`src/rtl/posit_to_fp32_pipe.sv`:
```
// posit_to_fp32_pipe: two-stage valid/ready converter from posit<N,ES> to IEEE-754 binary32
// Ports: clk, rst_n (async, active-low); in_valid/in_ready/in_posit input handshake;
// out_valid/out_ready output handshake with registered out_fp32, out_nar, out_inexact.
module posit_to_fp32_pipe #(
  parameter int N  = 16,
  parameter int ES = 0
) (
  input  logic         clk,
  input  logic         rst_n,
  input  logic         in_valid,
  output logic         in_ready,
  input  logic [N-1:0] in_posit,
  output logic         out_valid,
  input  logic         out_ready,
  output logic [31:0]  out_fp32,
  output logic         out_nar,
  output logic         out_inexact
);
  localparam int F  = N - 3 - ES;
  localparam int FW = (F > 23) ? F : 23;
  localparam int RW = $clog2(N) + 1;
  if (N < 8 || N > 32 || ES < 0 || ES > 3 || ((N - 2) << ES) > 126) begin : g_bad_params
    $error("posit_to_fp32_pipe: unsupported N/ES combination");
  end
  logic s1_valid, s2_valid, s1_adv;
  logic s1_sign, s1_zero, s1_nar;
  logic [7:0] s1_scale;
  logic [F-1:0] s1_frac;
  assign s1_adv    = !s2_valid || out_ready;
  assign in_ready  = !s1_valid || s1_adv;
  assign out_valid = s2_valid;
  logic sign, run;
  logic [N-2:0] rem;
  logic [N-4:0] tail;
  logic [RW-1:0] r;
  logic [3:0] e;
  logic [7:0] k, scale;
  // The regime is at least two bits (run + terminator), so the ES+fraction tail
  // is the low N-3 magnitude bits shifted up by the extra run length.
  always_comb begin
    sign = in_posit[N-1];
    rem  = (N-1)'(sign ? -in_posit : in_posit);
    r    = '0;
    run  = 1'b1;
    for (int i = N - 2; i >= 0; i--) begin
      run = run & (rem[i] == rem[N-2]);
      r   = r + RW'(run);
    end
    tail  = rem[N-4:0] << (r - RW'(1));
    e     = 4'(tail >> F);
    k     = rem[N-2] ? 8'(r) - 8'd1 : -8'(r);
    scale = (k << ES) + 8'(e);
  end
  logic [FW-1:0] fa;
  logic [FW+1:0] fx;
  logic [22:0] kept;
  logic guard, sticky, rnd;
  logic [23:0] mant;
  logic [7:0] expo;
  // Scale always lands in [-127,127], so 8-bit wraparound arithmetic yields the biased exponent directly.
  always_comb begin
    fa     = FW'(s1_frac) << (FW - F);
    fx     = {fa, 2'b00};
    kept   = fx[FW+1 -: 23];
    guard  = fx[FW-22];
    sticky = |(fx << 24);
    rnd    = guard & (sticky | kept[0]);
    mant   = {1'b0, kept} + 24'(rnd);
    expo   = s1_scale + 8'd127 + 8'(mant[23]);
  end
  always_ff @(posedge clk) begin
    if (in_valid && in_ready) begin
      s1_sign  <= sign;
      s1_zero  <= in_posit == '0;
      s1_nar   <= in_posit == {1'b1, {(N-1){1'b0}}};
      s1_scale <= scale;
      s1_frac  <= tail[F-1:0];
    end
  end
  always_ff @(posedge clk or negedge rst_n) begin
    if (!rst_n) begin
      s1_valid    <= 1'b0;
      s2_valid    <= 1'b0;
      out_fp32    <= '0;
      out_nar     <= 1'b0;
      out_inexact <= 1'b0;
    end else begin
      if (in_ready) s1_valid <= in_valid;
      if (s1_adv) s2_valid <= s1_valid;
      if (s1_adv && s1_valid) begin
        out_fp32    <= s1_zero ? 32'h0 : s1_nar ? 32'h7FC00000 : {s1_sign, expo, mant[22:0]};
        out_nar     <= s1_nar;
        out_inexact <= !s1_zero && !s1_nar && (guard || sticky);
      end
    end
  end
endmodule
```
`config.mk`:
```
export PLATFORM = asap7
export DESIGN_NAME = posit_to_fp32_pipe
export DESIGN_NICKNAME = d
export VERILOG_FILES = /design/src/rtl/posit_to_fp32_pipe.sv
export SDC_FILE = /design/constraint.sdc
export NUM_CORES = 1
export LEC_CHECK = 0
export ABC_AREA = 1
export BUFFER_PORTS_ARGS = -buffer_cell BUFx2_ASAP7_75t_R
export CAP_MARGIN = 15
export CORE_MARGIN = 0.75
export CORE_UTILIZATION = 25
export CORNER = BC
export DETAILED_ROUTE_END_ITERATION = 8
export PLACE_DENSITY = 0.54
export SYNTH_ARGS = -nofsm -noshare
export SYNTH_HDL_FRONTEND = slang
export SYNTH_SLANG_ARGS = --single-unit
```
`constraint.sdc`:
```
# times in ps, capacitances in fF
create_clock -name clk -period 1405 [get_ports clk]
set_input_delay 140.5 -clock clk [delete_from_list [all_inputs] [get_ports clk]]
set_output_delay 140.5 -clock clk [all_outputs]
set_load 0.5 [all_outputs]
```
==> results of run 1 <==
[worst paths after layout]
kind / start / endpoint / slack (ps)
worst max-delay path: in_posit[0] / s1_frac[12] / 689
worst min-delay path: s1_frac[5] / s1_frac[5] / 36
worst max register to register: out_valid / s1_frac[12] / 1065
worst min register to register: s1_frac[5] / s1_frac[5] / 36
max in group asynchronous: rst_n / out_fp32[10] / 1281
min in group asynchronous: rst_n / out_nar / 105
[critical path, cell delays in order]
cell     delay, ps
BUFx2           19
NOR2x2          21
NAND2x2         15
NOR2x1          10
AOI21x1         13
XOR2x2          46
OAI21x1         24
NAND2x2         17
INVx3           10
NAND3x2         11
NOR2x2          26
AND3x1          27
OAI21x1         10
AO21x1          16
OA21x2          12
AO21x1          18
FAx1            44
XOR2x2          36
NOR2x2          36
AO21x1          31
OAI21x1         13
OAI21x1         20
NAND2x2         21
XOR2x2          44
OAI21x1         25
AOI21x1         13
NAND2x2          9
[per-stage QoR]
stage	setup WS (ps)	instance area, um2	total power, uW	hold slack [ps]
floorplan	741	60.8	212	34.9
global placement	650	64.6	230	36.0
detailed placement	643	64.6	230	36.0
CTS	693	65.6	264	36.4
global route	670	65.6	273	37.8
finish	689	65.6	262	36.2
[metal layers]
metal / GRT usage / wire, um / up-vias
M7: 0 / 0 / -
M5: 0.0126 / 33 / 0
M4: 0.0116 / 59 / 31
M2: 0.120 / 504 / 2155
M3: 0.0905 / 502 / 118
M1: - / - / 1669
M6: 0 / 0 / 0
[cell usage in the layout (no fill, tap or decap), drive strengths merged]
master and count:
NOR2 70, OAI22 8, TIEHI 25, AO21 43, AO22 4, XOR2 18
DFFASRHQN 25, INV 94, DFFHQN 21, FA 1, AO221 1, OA21 14
OR4 1, BUF 51, AO32 2, NAND3 16, NOR3 4, OA211 2
XNOR2 3, NAND2 58, AND3 25, AND2 8, OAI21 32, TIELO 11
AOI21 26, AOI211 1
[cell families after synthesis]
| logic type | synth area share |
|---|---|
| adder cells (fa/ha/maj) | 0.00344 |
| buffers and inverters | 0.116 |
| AND/OR/NAND/NOR | 0.315 |
| AO/OA/AOI/OAI | 0.244 |
| XOR/XNOR | 0.0568 |
| flip-flops | 0.263 |
| other | 0.00148 |
[power breakdown]
part	internal, uW	switching, uW
Sequential	74.3	9.12
Combinational	60.2	83.6
Clock	18.5	16.2
Total	153	109
[final cells by class]
cell class              instances  share of cell area
multi-input cells             337               0.560
flip-flops and latches         46               0.238
inverters                      93              0.0635
well taps                     112              0.0498
repair buffers                 44              0.0489
tie cells                      36              0.0240
clock buffers                   7              0.0149
clock inverters                 1             0.00111
==> impl_metrics.xml, run 1 <==
<?xml version="1.0" encoding="UTF-8"?>
<metrics>
  <group name="run_status">
    <metric name="outcome" unit="">completed</metric>
  </group>
  <group name="floorplan">
    <metric name="floorplan.die.width" unit="um">16.9</metric>
    <metric name="row_count" unit="">56</metric>
    <metric name="boundaryPins" unit="">56</metric>
    <metric name="floorplan.die.height" unit="um">16.9</metric>
    <metric name="core_region_area" unit="um2">233</metric>
    <metric name="floorplan.initialDensity" unit="">0.255</metric>
    <metric name="design.die.area" unit="um2">286</metric>
  </group>
  <group name="cts">
    <metric name="cts_buffer_depth" unit="">2</metric>
    <metric name="clock-sinks" unit="">46</metric>
    <metric name="insertion_delay" unit="ps">43</metric>
    <metric name="numCtsBuffers" unit="">5</metric>
    <metric name="cts.htree.levels" unit="">2</metric>
    <metric name="cts_resized" unit="">0</metric>
    <metric name="tritoncts_clock_tree" unit="">built</metric>
    <metric name="path_clk_slew" unit="ps">20</metric>
    <metric name="cts_post_setup_buffers_inserted" unit="">0</metric>
    <metric name="cts-hold-fix-buffers" unit="">0</metric>
    <metric name="cts_root_buffer" unit="">BUFx4</metric>
  </group>
  <group name="yosys">
    <metric name="synthesis.instances" unit="">506</metric>
    <metric name="synth.largest_area_cell" unit="">DFFASRHQNx1</metric>
    <metric name="postSynth.topFlopCell" unit="">DFFASRHQNx1</metric>
    <metric name="synth.top_cells.by_area" unit="">DFFASRHQNx1 (16%), DFFHQNx1 (10%), NOR2x1 (9.4%)</metric>
    <metric name="synth_commonest_cells" unit="">INVx1 (88), NOR2x1 (64), NAND2x1 (48), AO21x1 (41), OAI21x1 (32)</metric>
    <metric name="synth_top_area_share" unit="">0.160</metric>
    <metric name="ys_seq_area_frac" unit="">0.263</metric>
    <metric name="synth-seq-cells" unit="">46</metric>
    <metric name="asr_flop_ratio_synth" unit="">0.543</metric>
    <metric name="synth_most_common_cell" unit="">INVx1</metric>
    <metric name="syn_avg_cell_area" unit="um2">0.117</metric>
    <metric name="netlist_area" unit="um2">59.3</metric>
    <metric name="synth.yosys.warnings" unit="">1</metric>
    <metric name="ys_types" unit="">37</metric>
  </group>
  <group name="detailed_routing">
    <metric name="route.final.wire_length" unit="mm">1.10</metric>
    <metric name="drt-pass1-iter-count" unit="">4</metric>
    <metric name="initialDrtViolationCount" unit="">71</metric>
    <metric name="remaining_drc_errors" unit="">0</metric>
    <metric name="antenna_viol_nets_final" unit="">0</metric>
    <metric name="wl_per_cell" unit="um">1.62</metric>
    <metric name="vias_per_cell" unit="">5.88</metric>
    <metric name="vias" unit="">3973</metric>
  </group>
  <group name="pwr">
    <metric name="max-vdd-ir-drop" unit="V">0.00123</metric>
    <metric name="powerDensity" unit="nW/um2">3990</metric>
    <metric name="static-leakage-power" unit="uW">0.0348</metric>
  </group>
  <group name="layout">
    <metric name="final_layout_size_suffix_gt1_frac" unit="">0.220</metric>
    <metric name="final_core_util" unit="">0.282</metric>
    <metric name="largest_registers_ranked_by_flip_flop_count" unit="">out_fp32: 22 flops, s1_frac: 13 flops, s1_scale: 5 flops</metric>
    <metric name="fillers" unit="">1168</metric>
    <metric name="largest_reg_flops" unit="">22</metric>
    <metric name="area_growth_syn_to_layout" unit="%">10.7</metric>
    <metric name="final-instance-count-excl-fill" unit="">676</metric>
    <metric name="ff_latch_area" unit="um2">15.6</metric>
    <metric name="largest-register" unit="">out_fp32</metric>
    <metric name="antenna_cells_inserted" unit="">0</metric>
    <metric name="multi_input_comb_area" unit="um2">36.8</metric>
    <metric name="final_net_count" unit="">584</metric>
  </group>
  <group name="setup_path">
    <metric name="worst_setup_path_start_kind" unit="">input port</metric>
    <metric name="endpoint_kind" unit="">register</metric>
    <metric name="worstSetupPathType" unit="">input port to register</metric>
    <metric name="critical_path_arrival" unit="ps">749</metric>
    <metric name="worst-endpoint-required" unit="ps">1439</metric>
    <metric name="worst_path_fanout_max" unit="">28</metric>
    <metric name="reg2regPathDepth" unit="">7</metric>
  </group>
  <group name="sta">
    <metric name="grt_setup_unrepaired" unit="">false</metric>
    <metric name="timing_worst_slew_pin_value" unit="ps">147</metric>
    <metric name="timing.final.setup_violations" unit="">0</metric>
    <metric name="max_clock_freq" unit="GHz">1.40</metric>
    <metric name="slew_headroom" unit="">0.542</metric>
    <metric name="final_max_slew_violation_count" unit="">0</metric>
    <metric name="final.period_utilization" unit="">0.509</metric>
    <metric name="fin_tns_setup" unit="ps">0</metric>
    <metric name="final_critical_path_required_period" unit="ps">716</metric>
    <metric name="fin_skew" unit="ps">2.24</metric>
    <metric name="final-hold-violation-count" unit="">0</metric>
  </group>
  <group name="min_path">
    <metric name="min_delay_path_depth" unit="">1</metric>
    <metric name="worstHoldPathType" unit="">register to register</metric>
  </group>
  <group name="grt">
    <metric name="global_route_wire_length_before_repair" unit="mm">1.79</metric>
    <metric name="grt_use_total" unit="">0.0481</metric>
    <metric name="grt.overflow.total" unit="">0</metric>
    <metric name="largest_net_degree_at_the_start_of_global_routing" unit="">29</metric>
    <metric name="grt_pass1_vias" unit="">3703</metric>
  </group>
  <group name="placement">
    <metric name="placement.io_buffers" unit="">44</metric>
    <metric name="post-place-cells" unit="">668</metric>
    <metric name="dp_hpwl" unit="um">925</metric>
    <metric name="routabilityCongestion" unit="">0.532</metric>
  </group>
  <group name="flow_run">
    <metric name="max-cap-violations" unit="">0</metric>
  </group>
</metrics>
Note: power is estimated with default switching activity, not from simulation.
==> inputs of run 2 (changes only) <==
--- a/config.mk
+++ b/config.mk
@@ -12,7 +12,7 @@
 export CORE_UTILIZATION = 25
 export CORNER = BC
 export DETAILED_ROUTE_END_ITERATION = 8
-export PLACE_DENSITY = 0.54
+export PLACE_DENSITY = 0.55
 export SYNTH_ARGS = -nofsm -noshare
 export SYNTH_HDL_FRONTEND = slang
 export SYNTH_SLANG_ARGS = --single-unit
==> constraint.sdc (replaced) <==
# times in ps, capacitances in fF
create_clock -name clk -period 600 [get_ports clk]
set_input_delay 60 -clock clk [delete_from_list [all_inputs] [get_ports clk]]
set_output_delay 60 -clock clk [all_outputs]
set_load 0.5 [all_outputs]
==> impl_metrics.xml, run 2 (synthesis gave the netlist of run 1 again) <==
<?xml version="1.0" encoding="UTF-8"?>
<metrics>
  <group name="floorplan">
    <metric name="boundaryPins" unit="">56</metric>
    <metric name="floorplan.die.height" unit="um">16.9</metric>
    <metric name="core_region_area" unit="um2">233</metric>
    <metric name="floorplan.die.width" unit="um">16.9</metric>
    <metric name="row_count" unit="">56</metric>
    <metric name="floorplan.initialDensity" unit="">0.255</metric>
    <metric name="design.die.area" unit="um2">286</metric>
  </group>
  <group name="setup_path">
    <metric name="timing.critical_path.mode_cell" unit="">AOI21x1</metric>
    <metric name="worst_path_fanout_max" unit="">12</metric>
    <metric name="worst_setup_path_start_kind" unit="">input port</metric>
    <metric name="worstPathBufferInverterCount" unit="">3</metric>
    <metric name="critical_path_arrival" unit="ps">586</metric>
    <metric name="cpMaxStageDelayCell" unit="">FAx1</metric>
    <metric name="endpoint_kind" unit="">register</metric>
    <metric name="worst-endpoint-required" unit="ps">634</metric>
    <metric name="worstSetupPathType" unit="">input port to register</metric>
    <metric name="path_delay_family" unit="">simple AND/OR/NAND/NOR gates</metric>
    <metric name="timing.critical_path.slowest_cell_delay" unit="ps">42</metric>
  </group>
  <group name="sta">
    <metric name="final_critical_path_required_period" unit="ps">552</metric>
    <metric name="grt_setup_unrepaired" unit="">false</metric>
    <metric name="finalHoldWorstSlack" unit="ps">22.0</metric>
    <metric name="timing_worst_slew_pin_value" unit="ps">142</metric>
    <metric name="final_max_slew_violation_count" unit="">0</metric>
    <metric name="max_clock_freq" unit="GHz">1.81</metric>
    <metric name="slew_headroom" unit="">0.555</metric>
    <metric name="fin_skew" unit="ps">2.77</metric>
    <metric name="timing.final.setup_violations" unit="">0</metric>
    <metric name="final.period_utilization" unit="">0.919</metric>
    <metric name="final-hold-violation-count" unit="">0</metric>
  </group>
  <group name="pwr">
    <metric name="p_total" unit="uW">596</metric>
    <metric name="powerDensity" unit="nW/um2">9010</metric>
    <metric name="static-leakage-power" unit="uW">0.0351</metric>
    <metric name="max-vdd-ir-drop" unit="V">0.00288</metric>
  </group>
  <group name="cts">
    <metric name="numCtsBuffers" unit="">5</metric>
    <metric name="cts.htree.levels" unit="">2</metric>
    <metric name="cts-hold-fix-buffers" unit="">0</metric>
    <metric name="cts_buffer_depth" unit="">2</metric>
    <metric name="cts_root_buffer" unit="">BUFx4</metric>
    <metric name="tritoncts_clock_tree" unit="">built</metric>
    <metric name="clock-sinks" unit="">46</metric>
    <metric name="cts_post_setup_buffers_inserted" unit="">0</metric>
    <metric name="insertion_delay" unit="ps">43</metric>
    <metric name="cts_resized" unit="">0</metric>
    <metric name="path_clk_slew" unit="ps">19</metric>
  </group>
  <group name="detailed_routing">
    <metric name="initialDrtViolationCount" unit="">71</metric>
    <metric name="route.final.wire_length" unit="mm">1.04</metric>
    <metric name="remaining_drc_errors" unit="">0</metric>
    <metric name="vias" unit="">3915</metric>
    <metric name="wl_per_cell" unit="um">1.52</metric>
    <metric name="antenna_viol_nets_final" unit="">0</metric>
    <metric name="vias_per_cell" unit="">5.72</metric>
    <metric name="drt-pass1-iter-count" unit="">4</metric>
  </group>
  <group name="layout">
    <metric name="area_growth_syn_to_layout" unit="%">11.5</metric>
    <metric name="final_layout_size_suffix_gt1_frac" unit="">0.232</metric>
    <metric name="largest-register" unit="">out_fp32</metric>
    <metric name="layout_common_cells" unit="">INVx1 (88), NOR2x1 (64), NAND2x1 (48)</metric>
    <metric name="largest_reg_flops" unit="">22</metric>
    <metric name="fillers" unit="">1154</metric>
    <metric name="final_net_count" unit="">593</metric>
    <metric name="layout.cells.most_common" unit="">INVx1</metric>
    <metric name="antenna_cells_inserted" unit="">0</metric>
    <metric name="largest_registers_ranked_by_flip_flop_count" unit="">out_fp32: 22 flops, s1_frac: 13 flops, s1_scale: 5 flops</metric>
  </group>
  <group name="grt">
    <metric name="grt_use_total" unit="">0.0464</metric>
    <metric name="grt_pass1_vias" unit="">3608</metric>
    <metric name="grt_use_m3" unit="">0.0839</metric>
    <metric name="global_route_wire_length_before_repair" unit="mm">1.76</metric>
    <metric name="grt.overflow.total" unit="">0</metric>
    <metric name="grt_most_used_layer" unit="">M2</metric>
    <metric name="globalRoutem4Util" unit="">0.0105</metric>
    <metric name="grt.m2_usage" unit="">0.123</metric>
    <metric name="largest_net_degree_at_the_start_of_global_routing" unit="">28</metric>
  </group>
  <group name="run_status">
    <metric name="outcome" unit="">completed</metric>
  </group>
  <group name="placement">
    <metric name="routabilityCongestion" unit="">0.543</metric>
    <metric name="dp_hpwl" unit="um">894</metric>
    <metric name="placement.io_buffers" unit="">44</metric>
  </group>
  <group name="min_path">
    <metric name="worstHoldPathType" unit="">input port to register</metric>
  </group>
  <group name="flow_run">
    <metric name="max-cap-violations" unit="">0</metric>
  </group>
</metrics>
[run 2: layout make-up]
type,instances,area (um2),share of cell area
Timing Repair Buffer,53,3.99,0.0604
Tap cell,112,3.27,0.0494
Clock inverter,1,0.0729,0.00110
Tie cell,36,1.57,0.0238
Inverter,93,4.17,0.0631
Clock buffer,7,0.656,0.00993
Multi-Input combinational cell,337,36.8,0.556
Sequential cell,46,15.6,0.236
[run 2: metal layers]
metal | vias up | wire (um) | share of wire
M3 | 104 | 459 | 0.44
M7 | - | 0 | 0
M1 | 1687 | - | -
M6 | 0 | 0 | 0
M2 | 2103 | 519 | 0.50
M4 | 21 | 47 | 0.045
M5 | 0 | 15 | 0.014
[run 2: stage by stage]
step                instances  setup TNS (ps)  utilization  setup slack [ps]  instance area [um2]
finish                    685               0        0.284              48.3                 66.1
global route              685               0        0.284              23.7                 66.1
CTS                       685               0        0.284              47.8                 66.1
detailed placement        677           -3.42        0.281             -2.66                 65.4
global placement          677               0        0.281              1.78                 65.4
floorplan                 540               0            -              16.9                 60.8
[run 2: path summary, 6_finish.rpt]
check | from | to | slack, ps | depth (start not counted)
worst min register to register | s1_frac[5] | s1_frac[5] | 37 | 1
worst max register to register | out_valid | s1_frac[6] | 270 | 8
min in group asynchronous | rst_n | out_fp32[16] | 26 | 1
worst min-delay path | out_ready | out_valid | 22 | 2
max in group asynchronous | rst_n | s1_valid | 556 | 1
worst max-delay path | in_posit[6] | s1_frac[12] | 48 | 29
[run 2: power breakdown]
part	total [uW]	internal [uW]	switching, uW
registers	196	174	21.8
clock network	61.7	25.2	36.5
logic	338	143	195
total	596	342	253
==> inputs of run 3 (changes only) <==
--- a/config.mk
+++ b/config.mk
@@ -5,7 +5,6 @@
 export SDC_FILE = /design/constraint.sdc
 export NUM_CORES = 1
 export LEC_CHECK = 0
-export ABC_AREA = 1
 export BUFFER_PORTS_ARGS = -buffer_cell BUFx2_ASAP7_75t_R
 export CAP_MARGIN = 15
 export CORE_MARGIN = 0.75
==> impl_metrics.xml, run 3 <==
<?xml version="1.0" encoding="UTF-8"?>
<metrics>
  <group name="run_status">
    <metric name="outcome" unit="">completed</metric>
  </group>
  <group name="cts">
    <metric name="path_clk_slew" unit="ps">19</metric>
    <metric name="cts_buffer_depth" unit="">2</metric>
    <metric name="cts_post_setup_buffers_inserted" unit="">0</metric>
    <metric name="cts_root_buffer" unit="">BUFx4</metric>
    <metric name="cts.htree.levels" unit="">2</metric>
    <metric name="cts-hold-fix-buffers" unit="">0</metric>
    <metric name="clock-sinks" unit="">46</metric>
    <metric name="insertion_delay" unit="ps">43</metric>
    <metric name="tritoncts_clock_tree" unit="">built</metric>
    <metric name="cts_resized" unit="">0</metric>
    <metric name="numCtsBuffers" unit="">5</metric>
  </group>
  <group name="sta">
    <metric name="max_clock_freq" unit="GHz">1.81</metric>
    <metric name="grt_setup_unrepaired" unit="">false</metric>
    <metric name="fin_skew" unit="ps">2.46</metric>
    <metric name="timing.final.setup_violations" unit="">0</metric>
    <metric name="slew_headroom" unit="">0.520</metric>
    <metric name="final.period_utilization" unit="">0.919</metric>
    <metric name="final_critical_path_required_period" unit="ps">552</metric>
    <metric name="final-hold-violation-count" unit="">0</metric>
    <metric name="fin_tns_setup" unit="ps">0</metric>
    <metric name="timing_worst_slew_pin_value" unit="ps">153</metric>
    <metric name="finalHoldWorstSlack" unit="ps">23.4</metric>
    <metric name="final_max_slew_violation_count" unit="">0</metric>
  </group>
  <group name="floorplan">
    <metric name="core_region_area" unit="um2">224</metric>
    <metric name="row_count" unit="">55</metric>
    <metric name="floorplan.die.width" unit="um">16.6</metric>
    <metric name="floorplan.die.height" unit="um">16.6</metric>
    <metric name="floorplan.initialDensity" unit="">0.254</metric>
    <metric name="boundaryPins" unit="">56</metric>
    <metric name="design.die.area" unit="um2">275</metric>
  </group>
  <group name="layout">
    <metric name="final_layout_size_suffix_gt1_frac" unit="">0.335</metric>
    <metric name="fillers" unit="">1037</metric>
    <metric name="ff_latch_area" unit="um2">15.6</metric>
    <metric name="multi_input_comb_area" unit="um2">36.0</metric>
    <metric name="final-instance-count-excl-fill" unit="">630</metric>
    <metric name="area_growth_syn_to_layout" unit="%">12.0</metric>
    <metric name="largest_registers_ranked_by_flip_flop_count" unit="">out_fp32: 22 flops, s1_frac: 13 flops, s1_scale: 5 flops</metric>
    <metric name="largest_reg_flops" unit="">22</metric>
    <metric name="largest-register" unit="">out_fp32</metric>
    <metric name="layout.cells.most_common" unit="">INVx1</metric>
    <metric name="layout_common_cells" unit="">INVx1 (49), BUFx2 (46), OR3x1 (44)</metric>
    <metric name="antenna_cells_inserted" unit="">0</metric>
    <metric name="final_net_count" unit="">540</metric>
  </group>
  <group name="yosys">
    <metric name="asr_flop_ratio_synth" unit="">0.543</metric>
    <metric name="ys_seq_area_frac" unit="">0.275</metric>
    <metric name="netlist_area" unit="um2">56.8</metric>
    <metric name="syn_avg_cell_area" unit="um2">0.124</metric>
    <metric name="synth_most_common_cell" unit="">INVx1</metric>
    <metric name="synth_commonest_cells" unit="">INVx1 (48), OR3x1 (44), AO21x1 (30), BUFx2 (28), XNOR2x2 (28)</metric>
    <metric name="synth_top_area_share" unit="">0.167</metric>
    <metric name="synth-seq-cells" unit="">46</metric>
    <metric name="ys_types" unit="">43</metric>
    <metric name="postSynth.topFlopCell" unit="">DFFASRHQNx1</metric>
    <metric name="synth.top_cells.by_area" unit="">DFFASRHQNx1 (17%), DFFHQNx1 (11%), XNOR2x2 (7.9%)</metric>
    <metric name="synthesis.instances" unit="">457</metric>
    <metric name="synth.yosys.warnings" unit="">1</metric>
    <metric name="synth.largest_area_cell" unit="">DFFASRHQNx1</metric>
  </group>
  <group name="setup_path">
    <metric name="worst_path_fanout_max" unit="">19</metric>
    <metric name="worst_r2r_startpoint" unit="">s1_valid</metric>
    <metric name="worst_setup_path_start_kind" unit="">input port</metric>
    <metric name="worst-endpoint-required" unit="ps">641</metric>
    <metric name="reg2regPathDepth" unit="">5</metric>
    <metric name="endpoint_kind" unit="">register</metric>
    <metric name="critical_path_arrival" unit="ps">592</metric>
    <metric name="rrSetupSlack" unit="ps">348</metric>
    <metric name="worstSetupPathType" unit="">input port to register</metric>
    <metric name="reg2reg_to" unit="">s1_frac[10]</metric>
  </group>
  <group name="grt">
    <metric name="grt.m2_usage" unit="">0.127</metric>
    <metric name="globalRoutem4Util" unit="">0.0137</metric>
    <metric name="grt_most_used_layer" unit="">M2</metric>
    <metric name="global_route_wire_length_before_repair" unit="mm">1.86</metric>
    <metric name="grt.overflow.total" unit="">0</metric>
    <metric name="grt_use_m3" unit="">0.0945</metric>
    <metric name="largest_net_degree_at_the_start_of_global_routing" unit="">26</metric>
    <metric name="grt_pass1_vias" unit="">3858</metric>
    <metric name="grt_use_total" unit="">0.0502</metric>
  </group>
  <group name="placement">
    <metric name="placement.io_buffers" unit="">44</metric>
    <metric name="routabilityCongestion" unit="">0.567</metric>
    <metric name="post-place-cells" unit="">622</metric>
    <metric name="dp_hpwl" unit="um">922</metric>
  </group>
  <group name="min_path">
    <metric name="min_from" unit="">out_ready</metric>
    <metric name="min_to" unit="">out_valid</metric>
    <metric name="min_delay_path_depth" unit="">2</metric>
    <metric name="worstHoldPathType" unit="">input port to register</metric>
  </group>
  <group name="flow_run">
    <metric name="max-cap-violations" unit="">0</metric>
  </group>
  <group name="detailed_routing">
    <metric name="vias" unit="">4144</metric>
    <metric name="antenna_viol_nets_final" unit="">0</metric>
    <metric name="remaining_drc_errors" unit="">0</metric>
    <metric name="vias_per_cell" unit="">6.58</metric>
    <metric name="drt-pass1-iter-count" unit="">4</metric>
    <metric name="initialDrtViolationCount" unit="">125</metric>
    <metric name="route.final.wire_length" unit="mm">1.14</metric>
    <metric name="wl_per_cell" unit="um">1.80</metric>
  </group>
  <group name="pwr">
    <metric name="p_total" unit="uW">563</metric>
    <metric name="static-leakage-power" unit="uW">0.0364</metric>
    <metric name="max-vdd-ir-drop" unit="V">0.00224</metric>
    <metric name="powerDensity" unit="nW/um2">8850</metric>
  </group>
</metrics>
-- run 3: cell count changes after synthesis, moves of 11 or more --
cell     before  now
NOR2x1       64   18
AOI21x1      26    6
INVx1        88   48
AO21x1       41   30
AND2x2        8   23
NAND2x1      48   20
OR2x2         0   12
OR4x1         1   12
OA211x2       2   15
XNOR2x2       3   28
NAND3x1      14    2
OR3x1         0   44
-- run 3: cells by family (layout without fill, tap and decap cells) --
family,after synthesis,count (layout),share of synthesized area
buf+inv,85,114,0.0898
fa+ha+maj,2,2,0.00590
other cells,2,36,0.00154
xor+xnor,39,39,0.111
simple gates,171,171,0.286
compound gates,112,112,0.231
flops,46,46,0.275
-- run 3: how the worst max path moves through the flow --
stage                start     endpoint  slack [ps]  depth (start not counted)
6_report       in_posit[7]   s1_frac[5]          48                         21
5_1_grt        in_posit[3]   s1_frac[5]          34                         21
4_1_cts        in_posit[3]   s1_frac[5]          57                         21
3_5_place_dp   in_posit[3]   s1_frac[5]           6                         21
3_3_place_gp   in_posit[3]   s1_frac[5]          13                         19
2_1_floorplan  in_posit[2]  s1_frac[11]           8                         22
-- run 3: cell type report --
cell class	count	share of cell area
Multi-Input combinational cell	324	0.566
Sequential cell	46	0.245
Timing Repair Buffer	58	0.0697
Tap cell	110	0.0504
Inverter	48	0.0330
Tie cell	36	0.0247
Clock buffer	7	0.0103
Clock inverter	1	0.000687
-- run 3: where the power goes --
group	switching, uW	internal (uW)	total, uW
Combinational	142	160	301
Clock	34.7	24.7	59.4
Sequential	28.3	174	203
Total	205	359	563
-- run 3: metal layers --
metal / up-vias / wire (um)
M6: 0 / 0
M1: 1661 / -
M7: - / 0
M3: 183 / 516
M4: 25 / 84
M5: 0 / 20
M2: 2275 / 516
-- run 3: critical path: stages --
cell,delay [ps]
BUFx2,17
OR4x1,30
OR3x1,29
OA21x2,24
XNOR2x1,26
BUFx3,25
NAND3x1,19
NAND2x1,10
AO32x1,21
AO32x1,24
OAI21x1,8
FAx1,39
INVx1,19
AO221x1,25
AND2x2,18
AO221x1,39
NOR3x2,42
XNOR2x1,32
OA211x2,34
OA211x2,22
OR3x1,20
-- run 3: stage by stage --
| stage | area, um2 | utilization | setup slack, ps |
|---|---|---|---|
| finish | 63.6 | 0.284 | 48.4 |
| global route | 63.6 | 0.284 | 33.5 |
| CTS | 63.6 | 0.284 | 56.6 |
| detailed placement | 62.9 | 0.281 | 5.67 |
| global placement | 62.9 | 0.281 | 12.7 |
| floorplan | 58.3 | - | 7.77 |
